## config.mk

```make
export PLATFORM = ihp-sg13g2
export DESIGN_NAME = sr_button_latch_driver
export DESIGN_NICKNAME = d
export VERILOG_FILES = /design/src/rtl/sr_latch_pkg.sv /design/src/rtl/button_debounce.sv /design/src/rtl/sr_button_latch_driver.sv
export SDC_FILE = /design/constraint.sdc
export NUM_CORES = 1
export LEC_CHECK = 0
export BUFFER_PORTS_ARGS = -buffer_cell sg13g2_buf_2
export CAP_MARGIN = 10
export CORE_AREA = 20 20 83 86
export CTS_BUF_LIST = sg13g2_buf_16
export CTS_CLUSTER_SIZE = 7
export DETAILED_ROUTE_END_ITERATION = 8
export DIE_AREA = 0 0 103 106
export GPL_TIMING_DRIVEN = 0
export PLACE_DENSITY_LB_ADDON = 0.1
export REMOVE_ABC_BUFFERS = 1
export SLEW_MARGIN = 15
export SYNTH_ARGS = -nofsm -noshare
export SYNTH_HDL_FRONTEND = slang
export SYNTH_SLANG_ARGS = --single-unit
export TNS_END_PERCENT = 5
```

## constraint.sdc

```tcl
create_clock -name clk -period 1.26 [get_ports clk]
set_input_delay 0.126 -clock clk [delete_from_list [all_inputs] [get_ports clk]]
set_output_delay 0.126 -clock clk [all_outputs]
set_load 0.1 [all_outputs]
```

## src/rtl/sr_latch_pkg.sv

```systemverilog
//==============================================================================
// Module  : sr_latch_pkg
// Brief   : Shared constants and command decode for the SR button latch driver.
// Revision: 1.0  initial release
//==============================================================================
`default_nettype none

package sr_latch_pkg;

    localparam int DEBOUNCE_CYCLES_DEFAULT = 4;

    typedef enum logic [1:0] {
        SR_HOLD     = 2'd0,
        SR_SET      = 2'd1,
        SR_RESET    = 2'd2,
        SR_CONFLICT = 2'd3
    } sr_cmd_t;

    function automatic sr_cmd_t decode_cmd(input logic set_rise, input logic reset_rise);
        sr_cmd_t cmd;
        case ({set_rise, reset_rise})
            2'b10:   cmd = SR_SET;
            2'b01:   cmd = SR_RESET;
            2'b11:   cmd = SR_CONFLICT;
            default: cmd = SR_HOLD;
        endcase
        return cmd;
    endfunction

endpackage

`default_nettype wire

```

## src/rtl/button_debounce.sv

```systemverilog
//==============================================================================
// Module  : button_debounce
// Brief   : 2-FF synchroniser, stable-sample debouncer and registered rise pulse.
// Revision: 1.0  initial release
//==============================================================================
`default_nettype none

module button_debounce
    import sr_latch_pkg::*;
#(
    parameter int DEBOUNCE_CYCLES = DEBOUNCE_CYCLES_DEFAULT
) (
    input  logic clk,
    input  logic reset,
    input  logic raw,
    output logic level,
    output logic rise
);

    localparam int CNT_W = $clog2(DEBOUNCE_CYCLES + 1);
    localparam logic [CNT_W-1:0] CNT_LAST = CNT_W'(DEBOUNCE_CYCLES - 1);

    logic             sync_meta;
    logic             sync_lvl;
    logic [CNT_W-1:0] cnt;

    // Counting to DEBOUNCE_CYCLES-1 means the flip lands on the N-th mismatched sample.
    always_ff @(posedge clk) begin
        if (reset) begin
            sync_meta <= 1'b0;
            sync_lvl  <= 1'b0;
            level     <= 1'b0;
            rise      <= 1'b0;
            cnt       <= '0;
        end else begin
            sync_meta <= raw;
            sync_lvl  <= sync_meta;
            rise      <= 1'b0;
            if (sync_lvl == level) begin
                cnt <= '0;
            end else if (cnt == CNT_LAST) begin
                level <= sync_lvl;
                rise  <= sync_lvl;
                cnt   <= '0;
            end else begin
                cnt <= cnt + CNT_W'(1);
            end
        end
    end

endmodule

`default_nettype wire

```

## src/rtl/sr_button_latch_driver.sv

```systemverilog
//==============================================================================
// Module  : sr_button_latch_driver
// Brief   : Debounced set/reset buttons to clean S/R pulses with a clocked q/q_n.
// Revision: 1.0  initial release
//==============================================================================
`default_nettype none

module sr_button_latch_driver
    import sr_latch_pkg::*;
#(
    parameter int DEBOUNCE_CYCLES = DEBOUNCE_CYCLES_DEFAULT
) (
    input  logic clk,
    input  logic reset,
    input  logic btn_set,
    input  logic btn_reset,
    output logic s_pulse,
    output logic r_pulse,
    output logic q,
    output logic q_n,
    output logic conflict
);

    logic    set_rise;
    logic    reset_rise;
    sr_cmd_t cmd;

    button_debounce #(.DEBOUNCE_CYCLES(DEBOUNCE_CYCLES)) u_set_db (
        .clk   (clk),
        .reset (reset),
        .raw   (btn_set),
        .level (),
        .rise  (set_rise)
    );

    button_debounce #(.DEBOUNCE_CYCLES(DEBOUNCE_CYCLES)) u_reset_db (
        .clk   (clk),
        .reset (reset),
        .raw   (btn_reset),
        .level (),
        .rise  (reset_rise)
    );

    assign cmd = decode_cmd(set_rise, reset_rise);

    // Simultaneous set and reset is refused: q holds and only the conflict flag fires.
    always_ff @(posedge clk) begin
        if (reset) begin
            s_pulse  <= 1'b0;
            r_pulse  <= 1'b0;
            conflict <= 1'b0;
            q        <= 1'b0;
        end else begin
            s_pulse  <= 1'b0;
            r_pulse  <= 1'b0;
            conflict <= 1'b0;
            case (cmd)
                SR_SET: begin
                    s_pulse <= 1'b1;
                    q       <= 1'b1;
                end
                SR_RESET: begin
                    r_pulse <= 1'b1;
                    q       <= 1'b0;
                end
                SR_CONFLICT: conflict <= 1'b1;
                default: ;
            endcase
        end
    end

    assign q_n = ~q;

endmodule

`default_nettype wire
```

# --- Word level (Yosys, flattened, before mapping) ---
# Cells that the tools add are included.
op_classes:
  n_bitwise: 5
  eq_ne: 10
  n_reduce_logical: 7
  add_sub_neg: 2
  n_mux: 5
op_table:
  columns: ["op", "count"]
  rows:
  - ["$reduce_or A3 Y1", 4]
  - ["$eq A2 B2 Y1 const B", 4]
  - ["$add A3 B1 Y3 const B", 2]
  - ["$eq A3 B2 Y1 const B", 2]
  - ["$pmux W2 S3", 1]
  - ["$not A1 Y1", 5]
  - ["$eq A2 B1 Y1 const B", 2]
  - ["$reduce_and A2 Y1", 2]
  - ["$mux W1", 3]
  - ["$eq A1 B1 Y1", 2]
  - ["$pmux W1 S2", 1]
  - ["$reduce_bool A2 Y1", 1]
word_totals:
  input_bits: 4
  output_inout_bits: 5
  word_cells: 43
  ff_bits: 18

# --- Longest topological paths before layout ---
logic_depth:
  depth_word: 4
  ltp_mapped: 3
  ltp_nobuf: 3

# --- By module ---
# A second synthesis with hierarchy kept.
unflattened:
  cells_unflattened: 60
  hier_area_um2: 1297.3
by_module_without_submodules:
  columns: ["module", "area_per_inst_um2", "cells_per_inst", "n_inst", "seq_area_each_um2"]
  rows:
  - ["button_debounce", 506.2, 23, 2, 342.9]
  - ["sr_button_latch_driver", 284.9, 14, 1, 196.0]

# --- Least setup slack after synthesis ---
# Ideal clock, no wire load.
synth_timing:
  path_type: "register to output"
  startpoint: "register q"
  endpoint: "output port q_n"
  arrival_time_ps: 918
  stages_incl_launch_ff: 2
  required_time_ps: 1134
  path_buffers: 0
  setup_slack_ps: 216
  cell_sequence: "dfrbpq_1 > inv_1"
synth_between:
  elab_chain_len: 1
synth_rtl:
  columns: ["item", "line_no", "text"]
  rows:
  - ["from (decl)", "sr_button_latch_driver.sv:19", "output logic q,"]
  - ["from (signal assigned)", "sr_button_latch_driver.sv:52", "q <= 1'b0;"]
  - ["from (signal assigned)", "sr_button_latch_driver.sv:60", "q <= 1'b1;"]
  - ["from (signal assigned)", "sr_button_latch_driver.sv:64", "q <= 1'b0;"]
  - ["$not A1 Y1", "sr_button_latch_driver.sv:72", "assign q_n = ~q;"]
  - ["to (decl)", "sr_button_latch_driver.sv:20", "output logic q_n,"]
# No other way between the ends.

# --- Worst setup path in the final report ---
layout_timing:
  startpoint: "register u_reset_db.cnt[0]"
  endpoint: "register u_reset_db.level"
layout_between:
  elab_chain_len: 2
layout_rtl:
  columns: ["item", "line_no", "text"]
  rows:
  - ["from (decl)", "button_debounce.sv:25", "logic [CNT_W-1:0] cnt;"]
  - ["from (signal assigned)", "button_debounce.sv:46", "cnt <= cnt + CNT_W'(1);"]
  - ["$eq A3 B2 Y1", "button_debounce.sv:41", "end else if (cnt == CNT_LAST) begin"]
  - ["$reduce_and A2 Y1 (no source line)", null, null]
  - ["to (signal assigned)", "button_debounce.sv:42", "level <= sync_lvl;"]
  - ["to (decl)", "button_debounce.sv:16", "output logic level,"]
# No other way between the ends.
# A chain may end at the register's enable or synchronous reset.

==> results.sh <==
export IMPL_crit_family="simple AND/OR/NAND/NOR gates"
export IMPL_multiInputGateArea_um2=337
export IMPL_cts_buffers_inserted=5
export IMPL_finalCritPeriodShare_pct=53.8
export IMPL_initial_utilization_pct=34.0
export IMPL_gr_total_overflow=0
export IMPL_cts_resized=0
export IMPL_port_buffers=8
export IMPL_rows=16
export IMPL_n_fill_cell=238
export IMPL_area_sequential_um2=882
export IMPL_cp_data_required_time_ps=1260
export IMPL_clkSlewWorstSetupHoldPaths_ps=20
export IMPL_cts_hold_buffers=0
export IMPL_timing_hold_worst_class="in -> reg"
export IMPL_fin_worst_setup_slack_ps=582
export IMPL_globalRouteTotalUtil_pct=2.39
export IMPL_deepest_clock_path_buffer_count=2
export IMPL_cts_root_buf="buf_16"
export IMPL_grt_start_max_net_pins=9
export IMPL_top_cells_by_area_synth="dfrbpq_1, nor3_1, xnor2_1"
export IMPL_setup_total_negative_slack_ps=0
export IMPL_core_area_um2=3770
export IMPL_grt_first_pass_wirelength_um=2660
export IMPL_dp_hpwl_um=1150
export IMPL_area_growth_syn_to_layout_pct=33.2
export IMPL_timing_critical_path_from_type="flop"
export IMPL_fin_area_um2=1710
export IMPL_grt_antenna_before_repair=0
export IMPL_metal2Wirelength_um=801
export IMPL_fin_nets=97
export IMPL_dieWidth_um=103
export IMPL_crit_path_cell_trace="nand3b_1, or2_1, a21oi_2"
export IMPL_antenna_diode_count=0
export IMPL_drv_fanout=0
export IMPL_worst_ep_arrival_time_ps=680
export IMPL_synth_top_area_share_pct=68.7
export IMPL_postPlaceCellArea_um2=1470
export IMPL_p_per_area_nw_per_um2=922
export IMPL_netlist_area_um2=1280
export IMPL_final_layout_size_suffix_gt1_share_pct=16.1
export IMPL_wl_um=1520
export IMPL_max_slew_margin_pct=91.4
export IMPL_cts_tree="done"
export IMPL_unrepaired_setup_endpoints_after_global_routing="no"
export IMPL_firstDrtPassIters=4
export IMPL_biggestRegsByFlops="u_reset_db.cnt (3), u_set_db.cnt (3)"
export IMPL_final_min_clock_period_ps=678
export IMPL_chipHeight_um=106
export IMPL_drt_iter0_drcs=6
export IMPL_ant_nets=0
export IMPL_place_worst_setup_slack_ps=480
export IMPL_netlist_top_cell_by_area="dfrbpq_1"
export IMPL_num_tap_cells=0
export IMPL_worstSetupEndpointType="flop"
export IMPL_drv_max_cap_violation_count=0
export IMPL_cts_sink_count=18
export IMPL_setup_violations_final=0
export IMPL_slowest_library_cell_on_the_worst_path="dfrbpq_1"
export IMPL_timing_final_hold_violations=0
export IMPL_path_class="reg -> reg"
export IMPL_wl_per_cell_um=16.4
export IMPL_metal4_length_um=10
export IMPL_syn_area_per_cell_um2=21.4
export IMPL_cell_variety_after_synth=15
export IMPL_static_leakage_nw=136
export IMPL_floorplan_die_area_um2=10900
export IMPL_route_vias_total=405
export IMPL_worst_clock_skew_ps=0.826
export IMPL_number_of_global_route_vias_before_repair=456
export IMPL_maxSlewViolCount=0
export IMPL_detailroute_wirelength_metal3_um=711
export IMPL_average_via_count_per_standard_cell=4.35
export IMPL_tightest_slew_ps=216
export IMPL_cts_post_setup_buffers_inserted=0
export IMPL_run_status="completed"
export IMPL_synth_warnings=1
export IMPL_critical_path_n_buffers_inverters=0
export IMPL_ctsHtreeMaxLevel=2
export IMPL_vdd_ir_drop_max_v=0.00890
export IMPL_finalWeightedCongestion=0.473
export IMPL_register_bit_count_reported_by_yosys=18
export IMPL_cpPeakStageDelay_ps=210
export IMPL_design_power_total_mw=1.58
export IMPL_drc_errors=0
export IMPL_pin_count=9
export IMPL_netlist_instances=60
export IMPL_critical_path_max_fanout=4
export IMPL_max_freq_mhz=1480
export IMPL_clk_latency_ps=130
export IMPL_synth_yosys_seq_area_share_pct=68.7
-- routing by layer --
| layer | global-route usage, % | part of all wire [%] |
|---|---|---|
| Metal4 | 0 | 0.66 |
| Metal5 | 0 | 0 |
| Metal3 | 4.05 | 47 |
| Metal2 | 5.75 | 53 |
-- cell families after synthesis --
kind of cell | synth area share, %
AO/OA/AOI/OAI | 3.68
XOR/XNOR | 4.53
buffers and inverters | 4.38
flip-flops | 68.7
other | 0.566
AND/OR/NAND/NOR | 18.1
-- worst paths after layout --
| kind | slack [ps] | startpoint | depth (start not counted) | to |
|---|---|---|---|---|
| setup / recovery | 580 | u_reset_db.cnt[0] | 3 | u_reset_db.level |
| hold / removal | 150 | btn_reset | 2 | u_reset_db.sync_meta |
| setup reg to reg | 580 | u_reset_db.cnt[0] | 3 | u_reset_db.level |
| hold reg to reg | 250 | u_reset_db.sync_meta | 1 | u_reset_db.sync_lvl |
-- per-stage QoR --
stage / utilization, % / hold slack, ps / std cells
floorplan: - / 176 / 75
global placement: 38.4 / 248 / 83
detailed placement: 39.0 / 249 / 86
CTS: 45.3 / 143 / 93
global route: 45.3 / 150 / 93
finish: 45.3 / 148 / 93
-- area by class of cell --
class                           instances  area share, %
Multi-Input combinational cell         34           19.7
Tie cell                               18           7.64
Inverter                                5           1.59
Clock inverter                          2          0.637
Sequential cell                        18           51.6
Timing Repair Buffer                   11           5.52
Clock buffer                            5           13.3
-- synth_stat cells --
master / instances
a21oi_2: 2
a21oi_1: 1
nand2_1: 7
o21ai_1: 1
inv_1: 5
nor2b_1: 4
dfrbpq_1: 18
nor2_1: 1
tiehi: 1
buf_4: 2
nand3b_1: 2
nor3_1: 8
or2_1: 2
xnor2_1: 4
nor4_1: 2
-- report_power, final --
group / internal (mW) / switching, mW
logic: 0.00813 / 0.0148
clock network: 0.581 / 0.186
registers: 0.783 / 0.00239
total: 1.37 / 0.203
-- layout by cell type (no fill, tap or decap) --
master and n:
tiehi 18, a21oi_1 1, xnor2_1 4, nor2b_1 4, nor3_1 8, or2_1 2, inv_1 7, buf_2 8
nand2_1 7, buf_16 5, dfrbpq_1 18, nor4_1 2, o21ai_1 1, a21oi_2 2, nor2_1 1, buf_1 3
nand3b_1 2
-- worst register-to-register path: cells and delay by family, from the launching register on --
| family | cells | stage delay [ps] |
|---|---|---|
| DFF | 1 | 210 |
| and+or+nand+nor | 2 | 280 |
| AOI/OAI and AO/OA | 1 | 50 |
No activity file was read; power rests on OpenSTA's default activity.
